## config.mk

```make
export PLATFORM = ihp-sg13g2
export DESIGN_NAME = sha256_job_scheduler_flat
export DESIGN_NICKNAME = d
export VERILOG_FILES = /design/src/rtl/sha256_job_scheduler_if.sv /design/src/rtl/sha256_job_scheduler.sv /design/src/flat_wrapper.sv
export SDC_FILE = /design/constraint.sdc
export NUM_CORES = 1
export LEC_CHECK = 0
export ABC_CLOCK_PERIOD_IN_PS = 2800
export BUFFER_PORTS_ARGS = -buffer_cell sg13g2_buf_2
export CELL_PAD_IN_SITES_DETAIL_PLACEMENT = 0
export CELL_PAD_IN_SITES_GLOBAL_PLACEMENT = 1
export CORE_AREA = 18 18 315 318
export DETAILED_ROUTE_END_ITERATION = 7
export DIE_AREA = 0 0 333 336
export PLACE_DENSITY_LB_ADDON = 0.1
export SLEW_MARGIN = 20
export SYNTH_ARGS = -nofsm -noshare
export SYNTH_HDL_FRONTEND = slang
export SYNTH_SLANG_ARGS = --single-unit
```

## constraint.sdc

```tcl
create_clock -name clk -period 2.8 [get_ports clk]
set_input_delay 0.14 -clock clk [delete_from_list [all_inputs] [get_ports clk]]
set_output_delay 0.14 -clock clk [all_outputs]
set_load 0.05 [all_outputs]
```

## src/rtl/sha256_job_scheduler_if.sv

```systemverilog
// Purpose: bundles the requester and SHA-256 core signals of the job scheduler.
// Latency: none, wiring only.
// Backpressure: req_valid is held until req_accept; core pulses wait for core_ready; responses have none.
interface sha256_job_scheduler_if #(
  parameter int IDX_W = 8,
  parameter int DIG_W = 256
);
  // requester side
  logic [1:0]         req_valid;
  logic [2*IDX_W-1:0] req_first;
  logic [2*IDX_W-1:0] req_count;
  logic [1:0]         req_accept;
  // compression core side
  logic               core_init;
  logic               core_next;
  logic [IDX_W-1:0]   core_block_idx;
  logic               core_ready;
  logic [DIG_W-1:0]   core_digest;
  logic               core_digest_valid;
  // response side
  logic               rsp_valid;
  logic               rsp_id;
  logic               rsp_error;
  logic [DIG_W-1:0]   rsp_digest;
  logic               busy;

  // environment view: requesters plus the compression core
  modport master (
    output req_valid, req_first, req_count, core_ready, core_digest, core_digest_valid,
    input  req_accept, core_init, core_next, core_block_idx,
    input  rsp_valid, rsp_id, rsp_error, rsp_digest, busy
  );

  // scheduler view
  modport slave (
    input  req_valid, req_first, req_count, core_ready, core_digest, core_digest_valid,
    output req_accept, core_init, core_next, core_block_idx,
    output rsp_valid, rsp_id, rsp_error, rsp_digest, busy
  );
endinterface

```

## src/rtl/sha256_job_scheduler.sv

```systemverilog
// Purpose: round-robin sharing of one SHA-256 core between two requesters, walking ROM block runs.
// Latency: accept at t, first core pulse at t+1, response one cycle after the last digest (t+1 for count 0).
// Backpressure: requests wait in IDLE until granted; ISSUE stalls on core_ready; responses cannot be stalled.
module sha256_job_scheduler #(
  parameter int IDX_W       = 8,
  parameter int DIG_W       = 256,
  parameter int TIMEOUT_CYC = 1024
) (
  input logic                  clk,
  input logic                  rst,
  sha256_job_scheduler_if.slave bus
);

  localparam logic [1:0] IDLE  = 2'd0;
  localparam logic [1:0] ISSUE = 2'd1;
  localparam logic [1:0] WAIT  = 2'd2;
  localparam logic [1:0] DONE  = 2'd3;

  localparam int              WD_W    = $clog2(TIMEOUT_CYC + 1);
  localparam logic [WD_W-1:0] WD_LAST = WD_W'(TIMEOUT_CYC - 1);

  logic [1:0]       state;
  logic             last_grant;
  logic [IDX_W-1:0] cur_idx;
  logic [IDX_W-1:0] remaining;
  logic             id_q;
  logic             first_blk;
  logic             err_q;
  logic [WD_W-1:0]  wd_cnt;
  logic [DIG_W-1:0] dig_q;

  logic             gnt_vld;
  logic             gnt_id;
  logic [IDX_W-1:0] gnt_first;
  logic [IDX_W-1:0] gnt_count;
  logic             wd_expire;
  logic             issue_fire;

  // Arbitration and issue qualification; a tie goes to the requester not granted last.
  // Accept is gated by rst so it stays low while reset is held.
  always_comb begin
    gnt_vld    = (state == IDLE) && rst && (bus.req_valid != 2'b00);
    gnt_id     = (bus.req_valid == 2'b11) ? ~last_grant : bus.req_valid[1];
    gnt_first  = gnt_id ? bus.req_first[2*IDX_W-1:IDX_W] : bus.req_first[IDX_W-1:0];
    gnt_count  = gnt_id ? bus.req_count[2*IDX_W-1:IDX_W] : bus.req_count[IDX_W-1:0];
    wd_expire  = ((state == ISSUE) || (state == WAIT)) && (wd_cnt == WD_LAST);
    issue_fire = (state == ISSUE) && bus.core_ready && !wd_expire;
  end

  assign bus.req_accept     = gnt_vld ? (gnt_id ? 2'b10 : 2'b01) : 2'b00;
  assign bus.core_init      = issue_fire && first_blk;
  assign bus.core_next      = issue_fire && !first_blk;
  // cur_idx only moves on a digest, so the index is stable from pulse to digest
  assign bus.core_block_idx = cur_idx;
  assign bus.rsp_valid      = (state == DONE);
  assign bus.rsp_id         = id_q;
  assign bus.rsp_error      = err_q;
  assign bus.rsp_digest     = dig_q;
  assign bus.busy           = (state != IDLE);

  // Job state machine: latch on grant, issue/wait per block, watchdog, single-cycle response.
  always_ff @(posedge clk or negedge rst) begin
    if (!rst) begin
      state      <= IDLE;
      last_grant <= 1'b1;
      cur_idx    <= '0;
      remaining  <= '0;
      id_q       <= 1'b0;
      first_blk  <= 1'b0;
      err_q      <= 1'b0;
      wd_cnt     <= '0;
      dig_q      <= '0;
    end else begin
      case (state)
        IDLE: begin
          if (gnt_vld) begin
            cur_idx    <= gnt_first;
            remaining  <= gnt_count;
            id_q       <= gnt_id;
            first_blk  <= 1'b1;
            last_grant <= gnt_id;
            wd_cnt     <= '0;
            if (gnt_count == '0) begin
              err_q <= 1'b1;
              dig_q <= '0;
              state <= DONE;
            end else begin
              state <= ISSUE;
            end
          end
        end
        ISSUE: begin
          if (wd_expire) begin
            err_q <= 1'b1;
            dig_q <= '0;
            state <= DONE;
          end else begin
            wd_cnt <= wd_cnt + 1'b1;
            if (bus.core_ready) begin
              first_blk <= 1'b0;
              state     <= WAIT;
            end
          end
        end
        WAIT: begin
          // a digest arriving in the expiry cycle still completes the block
          if (bus.core_digest_valid) begin
            remaining <= remaining - 1'b1;
            if (remaining == IDX_W'(1)) begin
              dig_q <= bus.core_digest;
              err_q <= 1'b0;
              state <= DONE;
            end else begin
              cur_idx <= cur_idx + 1'b1;
              wd_cnt  <= '0;
              state   <= ISSUE;
            end
          end else if (wd_expire) begin
            err_q <= 1'b1;
            dig_q <= '0;
            state <= DONE;
          end else begin
            wd_cnt <= wd_cnt + 1'b1;
          end
        end
        default: begin
          state <= IDLE;
        end
      endcase
    end
  end

endmodule

```

## src/flat_wrapper.sv

```systemverilog
// flat-port wrapper written by rule: the top's interface ports become plain ports
module sha256_job_scheduler_flat 
#(
  parameter int IDX_W       = 8,
  parameter int DIG_W       = 256,
  parameter int TIMEOUT_CYC = 1024
)
  (clk, rst, bus_req_valid, bus_req_first, bus_req_count, bus_core_ready, bus_core_digest, bus_core_digest_valid, bus_req_accept, bus_core_init, bus_core_next, bus_core_block_idx, bus_rsp_valid, bus_rsp_id, bus_rsp_error, bus_rsp_digest, bus_busy);
  sha256_job_scheduler_if #(.IDX_W(IDX_W), .DIG_W(DIG_W)) bus_i ();
  input logic clk;
  input logic rst;
  input wire logic [$bits(bus_i.req_valid)-1:0] bus_req_valid;
  input wire logic [$bits(bus_i.req_first)-1:0] bus_req_first;
  input wire logic [$bits(bus_i.req_count)-1:0] bus_req_count;
  input wire logic [$bits(bus_i.core_ready)-1:0] bus_core_ready;
  input wire logic [$bits(bus_i.core_digest)-1:0] bus_core_digest;
  input wire logic [$bits(bus_i.core_digest_valid)-1:0] bus_core_digest_valid;
  output wire logic [$bits(bus_i.req_accept)-1:0] bus_req_accept;
  output wire logic [$bits(bus_i.core_init)-1:0] bus_core_init;
  output wire logic [$bits(bus_i.core_next)-1:0] bus_core_next;
  output wire logic [$bits(bus_i.core_block_idx)-1:0] bus_core_block_idx;
  output wire logic [$bits(bus_i.rsp_valid)-1:0] bus_rsp_valid;
  output wire logic [$bits(bus_i.rsp_id)-1:0] bus_rsp_id;
  output wire logic [$bits(bus_i.rsp_error)-1:0] bus_rsp_error;
  output wire logic [$bits(bus_i.rsp_digest)-1:0] bus_rsp_digest;
  output wire logic [$bits(bus_i.busy)-1:0] bus_busy;
  assign bus_i.req_valid = bus_req_valid;
  assign bus_i.req_first = bus_req_first;
  assign bus_i.req_count = bus_req_count;
  assign bus_i.core_ready = bus_core_ready;
  assign bus_i.core_digest = bus_core_digest;
  assign bus_i.core_digest_valid = bus_core_digest_valid;
  assign bus_req_accept = bus_i.req_accept;
  assign bus_core_init = bus_i.core_init;
  assign bus_core_next = bus_i.core_next;
  assign bus_core_block_idx = bus_i.core_block_idx;
  assign bus_rsp_valid = bus_i.rsp_valid;
  assign bus_rsp_id = bus_i.rsp_id;
  assign bus_rsp_error = bus_i.rsp_error;
  assign bus_rsp_digest = bus_i.rsp_digest;
  assign bus_busy = bus_i.busy;
  sha256_job_scheduler #(.IDX_W(IDX_W), .DIG_W(DIG_W), .TIMEOUT_CYC(TIMEOUT_CYC)) u_core (.clk(clk), .rst(rst), .bus(bus_i));
endmodule
```

### Yosys cells after proc, flatten, opt, wreduce, memory -nomap -nowiden

Index checks and enable logic that the tools add are counted.
W data, S select, Z words.

| storage, ports and cells | value |
|---|---|
| register bits | 289 |
| output and inout bits | 272 |

| operators by class | value |
|---|---|
| reduce and logical (&&, ||, !) cells | 24 |
| add/subtract/negate cells | 3 |
| bitwise gates (word level) | 1 |
| eq/ne operators | 16 |
| muxes and demuxes | 41 |

Operators with widths:

| cell | count |
|---|---|
| $mux W256 | 5 |
| $pmux W256 S3 | 1 |
| $mux W8 | 7 |
| $mux W11 | 4 |
| $pmux W11 S3 | 1 |
| $pmux W8 S2 | 2 |
| $mux W2 | 9 |
| $reduce_and A4 Y1 | 3 |
| $add A11 B1 Y11 const B | 1 |
| $eq A11 B10 Y1 const B | 1 |
| $ne A2 B2 Y1 const B | 5 |
| $mux W1 | 9 |
| $reduce_and A3 Y1 | 3 |
| $add A8 B1 Y8 const B | 1 |
| $eq A8 B1 Y1 const B | 1 |
| $logic_not A8 Y1 | 1 |
| $reduce_bool A2 Y1 | 4 |
| $sub A8 B1 Y8 const B | 1 |
| $logic_and A1 B1 Y1 | 7 |
| $eq A2 B2 Y1 const B | 3 |
| $ne A3 B2 Y1 const B | 2 |
| $ne A3 B3 Y1 const B | 2 |
| $pmux W2 S3 | 1 |
| $pmux W1 S3 | 1 |
| 9 further kinds | 10 |

### Longest topological paths before layout

Gate-level depths: netlist (run 1).

| logic depth | value |
|---|---|
| word-level depth | 7 |
| gate-level depth with buffers | 12 |
| gate-level depth less buffers | 6 |

### Least setup slack after synthesis (run 1)

Ideal clock, no wire load.

| timing path | value |
|---|---|
| path kind | reg2reg |
| from | register u_core.last_grant |
| to | register u_core.id_q, in the netlist u_core.bus.rsp_id |
| library setup time | 0.123 ns |
| cell stages (with the launch flop) | 7 |
| path buffers | 2 |
| arrival | 1.471 ns |
| setup slack | 1.206 ns |
| path through | dfrbpq_1 > nand2b_1 > buf_1 > nand2_1 > buf_1 > nor3_1 > nand2b_1 |

| between the ends | value |
|---|---|
| longest elaborated chain between the ends | 2 |

RTL lines:

| element | line | source |
|---|---|---|
| from (decl) | sha256_job_scheduler.sv:23 | `logic last_grant;` |
| from (signal assigned) | sha256_job_scheduler.sv:81 | `last_grant <= gnt_id;` |
| $not A1 Y1 | sha256_job_scheduler.sv:43 | `gnt_id = (bus.req_valid == 2'b11) ? ~last_grant : bus.req_valid[1];` |
| $mux W1 | sha256_job_scheduler.sv:43 |  |
| to (signal assigned) | sha256_job_scheduler.sv:79 | `id_q <= gnt_id;` |
| to (decl) | sha256_job_scheduler.sv:26 | `logic id_q;` |

Every way passes these cells.
A chain may end at the register's enable or synchronous reset.

### Final worst setup path (run 1)

| timing path | value |
|---|---|
| from | register u_core.state[1] |
| to | register u_core.dig_q[50], in the netlist u_core.bus.rsp_digest[50] |

| between the ends | value |
|---|---|
| longest elaborated chain between the ends | 6 |
| elaborated cells between the ends (all ways) | 15 |
| those cells by class | 5 x eq/ne; 3 x mux; 7 x reduce/logical |

RTL lines:

| element | line | source |
|---|---|---|
| from (decl) | sha256_job_scheduler.sv:22 | `logic [1:0] state;` |
| from (signal assigned) | sha256_job_scheduler.sv:64 | `state <= IDLE;` |
| from (signal assigned) | sha256_job_scheduler.sv:86 | `state <= DONE;` |
| from (signal assigned) | sha256_job_scheduler.sv:88 | `state <= ISSUE;` |
| $eq A2 B1 Y1 or $eq A2 B2 Y1 (tied branches) | sha256_job_scheduler.sv:46, sha256_job_scheduler.sv:74 |  |
| $logic_or A1 B1 Y1 | sha256_job_scheduler.sv:46 | `wd_expire = ((state == ISSUE) \|\| (state == WAIT)) && (wd_cnt == WD_LAST);` |
| $logic_and A1 B1 Y1 | sha256_job_scheduler.sv:46 |  |
| $mux W256 (2 in series) | -- |  |
| $pmux W256 S3 | sha256_job_scheduler.sv:74 | `case (state)` |
| to (signal assigned) | sha256_job_scheduler.sv:110 | `dig_q <= bus.core_digest;` |
| to (decl) | sha256_job_scheduler.sv:30 | `logic [DIG_W-1:0] dig_q;` |

Parallel ways exist; a longest one is shown, timed or not.

==> flow_metrics.py, run 1 <==
metrics = {
    "sta": {
        "slew_headroom_pct": 81.5,
        "worst_slew_pin_slew_ps": 464,
        "report.final.slew_viol_count": 0,
        "rsz0062_at_grt": "no",
        "drv_fanout": 0,
        "timing.final.crit_period_ps": 2210,
        "fin_skew_ps": 6.42,
        "timing_hold_violations_final": 0,
        "fmax_ghz": 0.452,
        "hold_ws_ps": 44.8,
        "setup_viol": 0,
        "post-route-period-util_pct": 78.9,
        "finalSetupTns_ps": 0,
    },
    "logic_synthesis": {
        "yosysUniqueCellTypes": 31,
        "yosys.cell_count.top_type": "o21ai_1",
        "synth_top_cells_by_area": "dfrbpq_1, o21ai_1, nor3_1",
        "synthCells": 1686,
        "netlist.area_leader.share_pct": 54.0,
        "syn_nets": 1980,
        "syn_avg_cell_area_um2": 15.6,
        "ys_ff_latch": 289,
        "yosysSeqAreaShare_pct": 54.0,
        "ys_top_cells_by_count": "o21ai_1, dfrbpq_1, inv_1, nor3_1, buf_1",
        "yosysTopAreaCell": "dfrbpq_1",
        "netlist_area_um2": 26200,
        "synth_warnings": 1,
        "synth_flop_cell": "dfrbpq_1",
    },
    "critical_path": {
        "critPathRequiredTime_ps": 2950,
        "end_kind": "flop",
        "critical_path_class": "reg -> reg",
        "cp-start-kind": "flop",
        "reg2reg_slack_ps": 590,
        "crit_fanout": 8,
        "critPathArrivalTime_ps": 2360,
    },
    "clocking": {
        "cts.path.max_buffers": 3,
        "cts_root_buf": "buf_16",
        "cts.repair.resized": 0,
        "path_clk_slew_ps": 20,
        "cts.sinks": 289,
        "clk_latency_ps": 280,
        "numCtsBuffers": 46,
        "cts_tree": "built",
        "cts_setup_buffers": 0,
        "cts-hold-fix-buffers": 216,
        "htreeDepth": 3,
    },
    "floorplan": {
        "die_h_um": 336,
        "taps": 0,
        "core_um2": 88600,
        "dieWidth_um": 333,
        "initial_utilization_pct": 29.6,
        "die-area_um2": 112000,
        "ioPinCount": 566,
        "fp-row-count": 79,
    },
    "cells_and_area": {
        "area_growth_pct": 42.9,
        "n_antenna_cell": 0,
        "drive_gt1_share_pct": 24.1,
        "design_area_um2": 37500,
        "fillCellCount": 5486,
        "nNetsFinal": 2904,
        "final_cells": 2613,
    },
    "route": {
        "dr.first_iter.drc_count": 931,
        "wl_metal2_mm": 42.6,
        "drc_errors": 0,
        "wl_metal4_mm": 1.66,
        "metal3WireLength_mm": 40.9,
        "num_vias": 15200,
        "drtAntennaViolNets": 0,
        "first_pass_iters": 5,
        "avgViaCountPerCell": 5.82,
        "wl_per_cell_um": 32.6,
        "drt_wl_total_mm": 85.1,
    },
    "grt": {
        "grt.overflow.total": 0,
        "grt_max_degree": 9,
        "antenna_found_initial": 0,
        "grt_usage_pct": 9.63,
        "grt_pass1_wl_mm": 123,
        "grt_pass1_vias": 16100,
    },
    "pwr": {
        "power_mw": 18.2,
        "ir_worst_vdd_v": 0.00639,
        "powerDensity_nw_per_um2": 486,
        "p_leak_nw": 3440,
    },
    "outcome": {
        "outcome": "complete, no violations",
    },
    "placement": {
        "portBuffers": 565,
        "gp_congestion": 0.617,
        "place_inst": 2345,
        "dp_hpwl_mm": 68.7,
        "place_area_um2": 31700,
    },
    "worst_hold_path": {
        "hp-class": "in -> reg",
    },
    "job": {
        "drv_cap": 0,
    },
}
metal layers:
metal | vias up | track usage [%] | share of wire (%)
Metal5 | - | 0 | 0
Metal4 | 0 | 0.191 | 1.9
Metal3 | 234 | 16.5 | 48
Metal2 | 7185 | 22.4 | 50
Metal1 | 7801 | - | -
per-stage QoR:
step / utilization, % / worst slack (ps)
floorplan: - / 1210
global route: 42.3 / 301
global placement: 35.8 / 605
detailed placement: 35.8 / 526
CTS: 42.3 / 514
finish: 42.3 / 590
area by class of cell:
| class | count | area (µm²) | share of cell area [%] |
|---|---|---|---|
| Inverter | 272 | 1480 | 3.95 |
| Timing Repair Buffer | 1018 | 10400 | 27.8 |
| Clock buffer | 50 | 2270 | 6.05 |
| Multi-Input combinational cell | 983 | 9160 | 24.4 |
| Clock inverter | 1 | 5.44 | 0.0145 |
| Sequential cell | 289 | 14200 | 37.8 |
registers in the layout, indices dropped and copies added (netlist names):
name                       count
u_core.first_blk               1
u_core.wd_cnt                 11
u_core.last_grant              1
u_core.bus.core_block_idx      8
u_core.remaining               8
u_core.bus.rsp_id              1
u_core.state                   2
u_core.bus.rsp_digest        256
u_core.bus.rsp_error           1
placed cells by master, fill, tap and decap left out, drive strengths merged, types with 2 or more instances in the layout:
| master | instances |
|---|---|
| o21ai | 552 |
| dfrbpq | 289 |
| nor3 | 263 |
| inv | 273 |
| nor2b | 7 |
| nor4 | 4 |
| a22oi | 8 |
| a21o | 16 |
| nand3 | 15 |
| nand2b | 16 |
| nand2 | 14 |
| and4 | 2 |
| or4 | 4 |
| a21oi | 32 |
| and3 | 2 |
| and2 | 8 |
| nor2 | 14 |
| or2 | 3 |
| mux2 | 12 |
| a221oi | 2 |
| dlygate4sd3 | 217 |
| nand3b | 4 |
| nand4 | 4 |
| buf | 851 |
cells by family (layout without fill, tap and decap cells):
kind of cell | Yosys count | after routing | synth area share, %
buf+inv | 414 | 1341 | 11.1
mux | 12 | 12 | 0.830
compound gates | 610 | 610 | 21.4
flops | 289 | 289 | 54.0
simple gates | 361 | 361 | 12.7
worst max-delay path: stages, from the launching register on:
cell,delay [ps]
dfrbpq_1,260
nand2b_1,240
buf_2,180
nor4_2,180
a21oi_1,120
a221oi_1,330
buf_2,180
buf_2,140
buf_1,160
buf_1,200
o21ai_1,100
power breakdown:
part / total [mW] / internal (mW) / switching, mW
Sequential: 8.13 / 7.56 / 0.575
Clock: 3.91 / 2.60 / 1.31
Combinational: 6.17 / 1.76 / 4.41
path summary, 6_finish.rpt:
kind | cells past startpoint | to | start
max in group asynchronous | 6 | u_core.bus.rsp_digest[4]$_DFFE_PN0P_ | rst
min in group asynchronous | 1 | u_core.last_grant$_DFFE_PN1P_ | rst
setup / recovery | 10 | u_core.bus.rsp_digest[50]$_DFFE_PN0P_ | u_core.state[1]$_DFFE_PN0P_
hold / removal | 3 | u_core.bus.rsp_digest[203]$_DFFE_PN0P_ | bus_core_digest[203]
setup reg to reg | 10 | u_core.bus.rsp_digest[50]$_DFFE_PN0P_ | u_core.state[1]$_DFFE_PN0P_
hold reg to reg | 2 | u_core.wd_cnt[10]$_DFFE_PN0P_ | u_core.wd_cnt[10]$_DFFE_PN0P_
Power figures use the tool's default switching activity.
==> inputs of run 2 (changes only) <==
--- a/config.mk
+++ b/config.mk
@@ -5,7 +5,7 @@
 export SDC_FILE = /design/constraint.sdc
 export NUM_CORES = 1
 export LEC_CHECK = 0
-export ABC_CLOCK_PERIOD_IN_PS = 2800
+export ABC_CLOCK_PERIOD_IN_PS = 2300
 export BUFFER_PORTS_ARGS = -buffer_cell sg13g2_buf_2
 export CELL_PAD_IN_SITES_DETAIL_PLACEMENT = 0
 export CELL_PAD_IN_SITES_GLOBAL_PLACEMENT = 1
==> constraint.sdc (replaced) <==
create_clock -name clk -period 2.3 [get_ports clk]
set_input_delay 0.115 -clock clk [delete_from_list [all_inputs] [get_ports clk]]
set_output_delay 0.115 -clock clk [all_outputs]
set_load 0.05 [all_outputs]
==> run 2 against run 1 <==
Compared with the run above: design area up 2.0%; die area unchanged; core utilization up 0.83 points; routed wire length up 2.1%; clock skew up 2.0 ps; critical path type unchanged; largest power group unchanged; highest routed layer is now Metal5.
==> flow_metrics.py, run 2 (synthesis results as in run 1) <==
metrics = {
    "floorplan": {
        "taps": 0,
        "die-area_um2": 112000,
        "fp-row-count": 79,
        "dieWidth_um": 333,
        "die_h_um": 336,
        "initial_utilization_pct": 29.6,
        "ioPinCount": 566,
        "core_um2": 88600,
    },
    "grt": {
        "grt_pass1_wl_mm": 126,
        "grt_max_degree": 9,
        "grt_usage_pct": 9.82,
        "antenna_found_initial": 0,
        "grt_pass1_vias": 16400,
        "grt.overflow.total": 0,
    },
    "placement": {
        "place_ws_ps": 177,
        "gp_congestion": 0.617,
        "dp_hpwl_mm": 69.0,
        "place_inst": 2360,
        "portBuffers": 565,
    },
    "route": {
        "first_pass_iters": 5,
        "drtAntennaViolNets": 0,
        "dr.first_iter.drc_count": 855,
        "drc_errors": 0,
        "avgViaCountPerCell": 5.86,
        "num_vias": 15600,
        "drt_wl_total_mm": 86.9,
        "wl_per_cell_um": 32.7,
    },
    "cells_and_area": {
        "final_common_cell": "buf_2",
        "nNetsFinal": 2952,
        "drive_gt1_share_pct": 24.1,
        "area_growth_pct": 45.7,
        "n_antenna_cell": 0,
        "largest_reg_flops": 256,
        "final_cells": 2661,
        "layout_common_cells": "buf_2, o21ai_1, dfrbpq_1",
    },
    "sta": {
        "fin_skew_ps": 8.44,
        "worst_slew_pin_slew_ps": 362,
        "timing.final.crit_period_ps": 2050,
        "setup_slack_ps": 253,
        "report.final.slew_viol_count": 0,
        "drv_fanout": 0,
        "finalSetupTns_ps": 0,
        "rsz0062_at_grt": "no",
        "slew_headroom_pct": 85.6,
        "post-route-period-util_pct": 89.0,
        "fmax_ghz": 0.489,
        "timing_hold_violations_final": 0,
        "setup_viol": 0,
    },
    "outcome": {
        "outcome": "complete, no violations",
    },
    "critical_path": {
        "cp-start-kind": "flop",
        "end_kind": "flop",
        "critPathRequiredTime_ps": 2450,
        "reg2reg_slack_ps": 250,
        "critical_path_class": "reg -> reg",
        "critPathArrivalTime_ps": 2200,
        "rr_worst_depth": 10,
        "crit_fanout": 8,
        "worst_r2r_endpoint": "u_core.bus.rsp_digest[182]$_DFFE_PN0P_",
        "worstReg2RegStart": "u_core.wd_cnt[0]$_DFFE_PN0P_",
    },
    "pwr": {
        "clkPwrFrac_pct": 21.3,
        "switching_share_pct": 34.6,
        "ir_worst_vdd_v": 0.00833,
        "p_int_mw": 14.6,
        "combPwrFrac_pct": 34.4,
        "p_leak_nw": 3410,
        "p_sw_mw": 7.72,
        "p_seq_share_pct": 44.3,
        "powerDensity_nw_per_um2": 584,
        "power_mw": 22.3,
    },
    "clocking": {
        "cts_setup_buffers": 0,
        "cts_tree": "built",
        "numCtsBuffers": 46,
        "cts.repair.resized": 0,
        "htreeDepth": 3,
        "cts-hold-fix-buffers": 249,
        "path_clk_slew_ps": 30,
        "cts_root_buf": "buf_16",
        "clk_latency_ps": 270,
        "cts.path.max_buffers": 3,
        "cts.sinks": 289,
    },
    "worst_hold_path": {
        "worstHoldStart": "bus_core_digest[136]",
        "hp-class": "in -> reg",
        "hold_path_end": "u_core.bus.rsp_digest[136]$_DFFE_PN0P_",
        "min_path_cells": 3,
    },
    "job": {
        "drv_cap": 0,
    },
}
run 2: metrics by stage:
step                instance area, µm²  hold WS, ps  utilization (%)
floorplan                        26200          212                -
global placement                 31900          282             36.0
detailed placement               31900          272             36.0
CTS                              38200        0.505             43.1
global route                     38200         12.3             43.2
finish                           38200         36.6             43.2
run 2: metal layers:
layer / track usage, % / part of all wire [%] / wire length, µm
Metal2: 23.2 / 50 / 43300
Metal3: 16.7 / 48 / 41500
Metal4: 0.111 / 2.3 / 2010
Metal5: 0 / 0.022 / 19
run 2: worst max-delay path by stage:
stage / end / slack [ps] / startpoint
floorplan: u_core.bus.rsp_id$_DFFE_PN0P_ / 710 / u_core.last_grant$_DFFE_PN1P_
global placement: u_core.bus.rsp_digest[182]$_DFFE_PN0P_ / 290 / u_core.wd_cnt[0]$_DFFE_PN0P_
detailed placement: u_core.bus.rsp_digest[183]$_DFFE_PN0P_ / 180 / u_core.wd_cnt[0]$_DFFE_PN0P_
CTS: u_core.bus.rsp_digest[182]$_DFFE_PN0P_ / 180 / u_core.wd_cnt[0]$_DFFE_PN0P_
global route: u_core.bus.rsp_digest[180]$_DFFE_PN0P_ / 7 / u_core.wd_cnt[0]$_DFFE_PN0P_
finish: u_core.bus.rsp_digest[182]$_DFFE_PN0P_ / 250 / u_core.wd_cnt[0]$_DFFE_PN0P_
run 2: critical path, stage by stage (launching register included):
cell	delay (ps)
dfrbpq_1	240
nand4_1	240
nor4_2	200
buf_1	160
buf_1	250
buf_1	170
buf_1	200
buf_1	220
nor3_1	90
o21ai_1	100
o21ai_1	50
run 2: power by group through the flow:
stage          registers [mW]  clock network, mW  logic, mW
5_1_grt                  10.0               5.04       8.23
3_5_place_dp             9.95                  0       7.43
2_1_floorplan            12.3                  0       2.56
4_1_cts                  9.91               4.84       7.71
6_report                 9.89               4.76       7.67
3_3_place_gp             9.95                  0       7.42
run 2: final cells by class:
type | count | area (µm²)
sequential | 289 | 14200
clock buffer | 50 | 2270
timing repair buffer | 1066 | 11100
multi-input combinational | 983 | 9160
inverter | 272 | 1480
fill | 5470 | 50400
clock inverter | 1 | 5.44
==> inputs of run 3 (changes only) <==
--- a/config.mk
+++ b/config.mk
@@ -9,9 +9,9 @@
 export BUFFER_PORTS_ARGS = -buffer_cell sg13g2_buf_2
 export CELL_PAD_IN_SITES_DETAIL_PLACEMENT = 0
 export CELL_PAD_IN_SITES_GLOBAL_PLACEMENT = 1
-export CORE_AREA = 18 18 315 318
+export CORE_AREA = 18 18 279 282
 export DETAILED_ROUTE_END_ITERATION = 7
-export DIE_AREA = 0 0 333 336
+export DIE_AREA = 0 0 297 300
 export PLACE_DENSITY_LB_ADDON = 0.1
 export SLEW_MARGIN = 20
 export SYNTH_ARGS = -nofsm -noshare
==> run 3 against run 2 <==
Compared with the run above: sequential share of layout area grew 0.17 points; setup slack gained 1.5 ps; global-route usage grew 1.7 points; register-to-register slack is essentially flat; critical path type unchanged; critical endpoint is now u_core.bus.rsp_digest[54]$_DFFE_PN0P_; largest cell class unchanged.
==> flow_metrics.py, run 3 (synthesis results as in run 1) <==
metrics = {
    "floorplan": {
        "die_h_um": 300,
        "die-area_um2": 89100,
        "fp-row-count": 69,
        "initial_utilization_pct": 38.6,
        "taps": 0,
        "ioPinCount": 566,
        "core_um2": 68000,
        "dieWidth_um": 297,
    },
    "clocking": {
        "numCtsBuffers": 46,
        "path_clk_slew_ps": 30,
        "clk_latency_ps": 320,
        "htreeDepth": 3,
        "cts.repair.resized": 0,
        "cts_tree": "built",
        "cts.sinks": 289,
        "cts_root_buf": "buf_8",
        "cts.path.max_buffers": 3,
    },
    "route": {
        "drc_errors": 0,
        "wl_per_cell_um": 30.6,
        "drt_wl_total_mm": 81.7,
        "num_vias": 15600,
        "first_pass_iters": 7,
        "avgViaCountPerCell": 5.84,
        "drtAntennaViolNets": 0,
        "dr.first_iter.drc_count": 1035,
    },
    "pwr": {
        "combPwrFrac_pct": 34.6,
        "switching_share_pct": 34.6,
        "ir_worst_vdd_v": 0.00608,
        "p_sw_mw": 7.57,
        "clkPwrFrac_pct": 20.1,
        "p_seq_share_pct": 45.3,
        "powerDensity_nw_per_um2": 574,
        "p_int_mw": 14.3,
        "p_leak_nw": 2150,
        "power_mw": 21.9,
    },
    "worst_hold_path": {
        "hp-class": "in -> reg",
    },
    "sta": {
        "slew_headroom_pct": 85.9,
        "drv_fanout": 0,
        "hold_ws_ps": 43.6,
        "timing.final.crit_period_ps": 2050,
        "setup_viol": 0,
        "post-route-period-util_pct": 88.9,
        "timing_hold_violations_final": 0,
        "worst_slew_pin_slew_ps": 352,
        "finalSetupTns_ps": 0,
        "fmax_ghz": 0.489,
        "setup_slack_ps": 255,
        "rsz0062_at_grt": "no",
        "fin_skew_ps": 10.3,
        "report.final.slew_viol_count": 0,
    },
    "grt": {
        "grt.overflow.total": 0,
        "grt_pass1_vias": 16200,
        "grt_max_degree": 9,
        "grt_pass1_wl_mm": 119,
        "antenna_found_initial": 0,
        "grt_usage_pct": 11.6,
    },
    "cells_and_area": {
        "layout_common_cells": "buf_2, o21ai_1, dfrbpq_1",
        "design_area_um2": 38100,
        "largest_reg_flops": 256,
        "area_growth_pct": 45.1,
        "nNetsFinal": 2959,
        "n_antenna_cell": 0,
        "drive_gt1_share_pct": 23.6,
        "final_common_cell": "buf_2",
    },
    "critical_path": {
        "crit_fanout": 8,
        "cp-start-kind": "flop",
        "worst_r2r_endpoint": "u_core.bus.rsp_digest[54]$_DFFE_PN0P_",
        "startpoint": "u_core.state[1]$_DFFE_PN0P_",
        "end_kind": "flop",
        "endpoint": "u_core.bus.rsp_digest[54]$_DFFE_PN0P_",
        "rr_worst_depth": 10,
        "reg2reg_slack_ps": 250,
        "critical_path_class": "reg -> reg",
        "critPathArrivalTime_ps": 2240,
        "worstReg2RegStart": "u_core.state[1]$_DFFE_PN0P_",
        "critPathRequiredTime_ps": 2490,
    },
    "placement": {
        "gp_congestion": 0.631,
        "place_area_um2": 31800,
        "portBuffers": 565,
        "place_ws_ps": 234,
        "dp_hpwl_mm": 64.6,
    },
    "outcome": {
        "outcome": "complete, no violations",
    },
    "job": {
        "drv_cap": 0,
    },
}
[run 3: cell types whose count changed in the layout (fill, tap and decap cells not counted), sizes merged]
| cell | previous run | this run |
|---|---|---|
| buf | 866 | 868 |
| dlygate4sd3 | 250 | 255 |
[run 3: area by class of cell]
cell class,count,area (µm²)
flip-flops and latches,289,14200
clock buffers,50,2070
inverters,272,1480
clock inverters,1,5.44
repair buffers,1073,11200
fillers,3723,29900
multi-input cells,983,9160
[run 3: how the worst min path moves through the flow]
stage	from	endpoint	cells past startpoint
6_report	bus_core_digest[255]	u_core.bus.rsp_digest[255]$_DFFE_PN0P_	4
5_1_grt	bus_core_digest[255]	u_core.bus.rsp_digest[255]$_DFFE_PN0P_	4
4_1_cts	bus_core_digest[255]	u_core.bus.rsp_digest[255]$_DFFE_PN0P_	4
3_3_place_gp	u_core.wd_cnt[10]$_DFFE_PN0P_	u_core.wd_cnt[10]$_DFFE_PN0P_	2
3_5_place_dp	u_core.wd_cnt[10]$_DFFE_PN0P_	u_core.wd_cnt[10]$_DFFE_PN0P_	2
2_1_floorplan	rst	u_core.bus.core_block_idx[0]$_DFFE_PN0P_	0
[run 3: layer usage]
metal	vias up	routed length, µm	global-route usage [%]
Metal1	7921	-	-
Metal2	7293	40100	26.9
Metal3	357	39200	19.8
Metal4	6	2250	0.262
Metal5	-	105	0.0535
[run 3: worst max-delay path: stages (launching register included)]
cell and delay, ps:
dfrbpq_1 230, buf_1 180, nor2b_1 270, a21o_1 240, a21oi_2 80, a221oi_1 200, buf_8 140, buf_8 90
buf_1 170, buf_1 230, o21ai_1 90
[run 3: per-stage QoR]
| stage | instances | utilization [%] |
|---|---|---|
| 2_1_floorplan | 1686 | - |
| 3_3_place_gp | 2359 | 46.8 |
| 3_5_place_dp | 2359 | 46.8 |
| 5_1_grt | 2668 | 56.0 |
| 6_report | 2668 | 56.0 |
| 4_1_cts | 2665 | 55.9 |
[run 3: timing repair]
item,CTS,global route
setup buffers,0,3
hold endpoints to repair,255,0
setup endpoints to repair,0,7
hold buffers,255,0
[run 3: power groups by stage]
stage / clock (mW) / sequential [mW] / combinational [mW]
2_1_floorplan: 0 / 12.3 / 2.56
3_3_place_gp: 0 / 9.96 / 7.21
3_5_place_dp: 0 / 9.95 / 7.28
4_1_cts: 4.44 / 9.91 / 7.56
5_1_grt: 4.61 / 10.0 / 8.07
6_report: 4.40 / 9.90 / 7.56
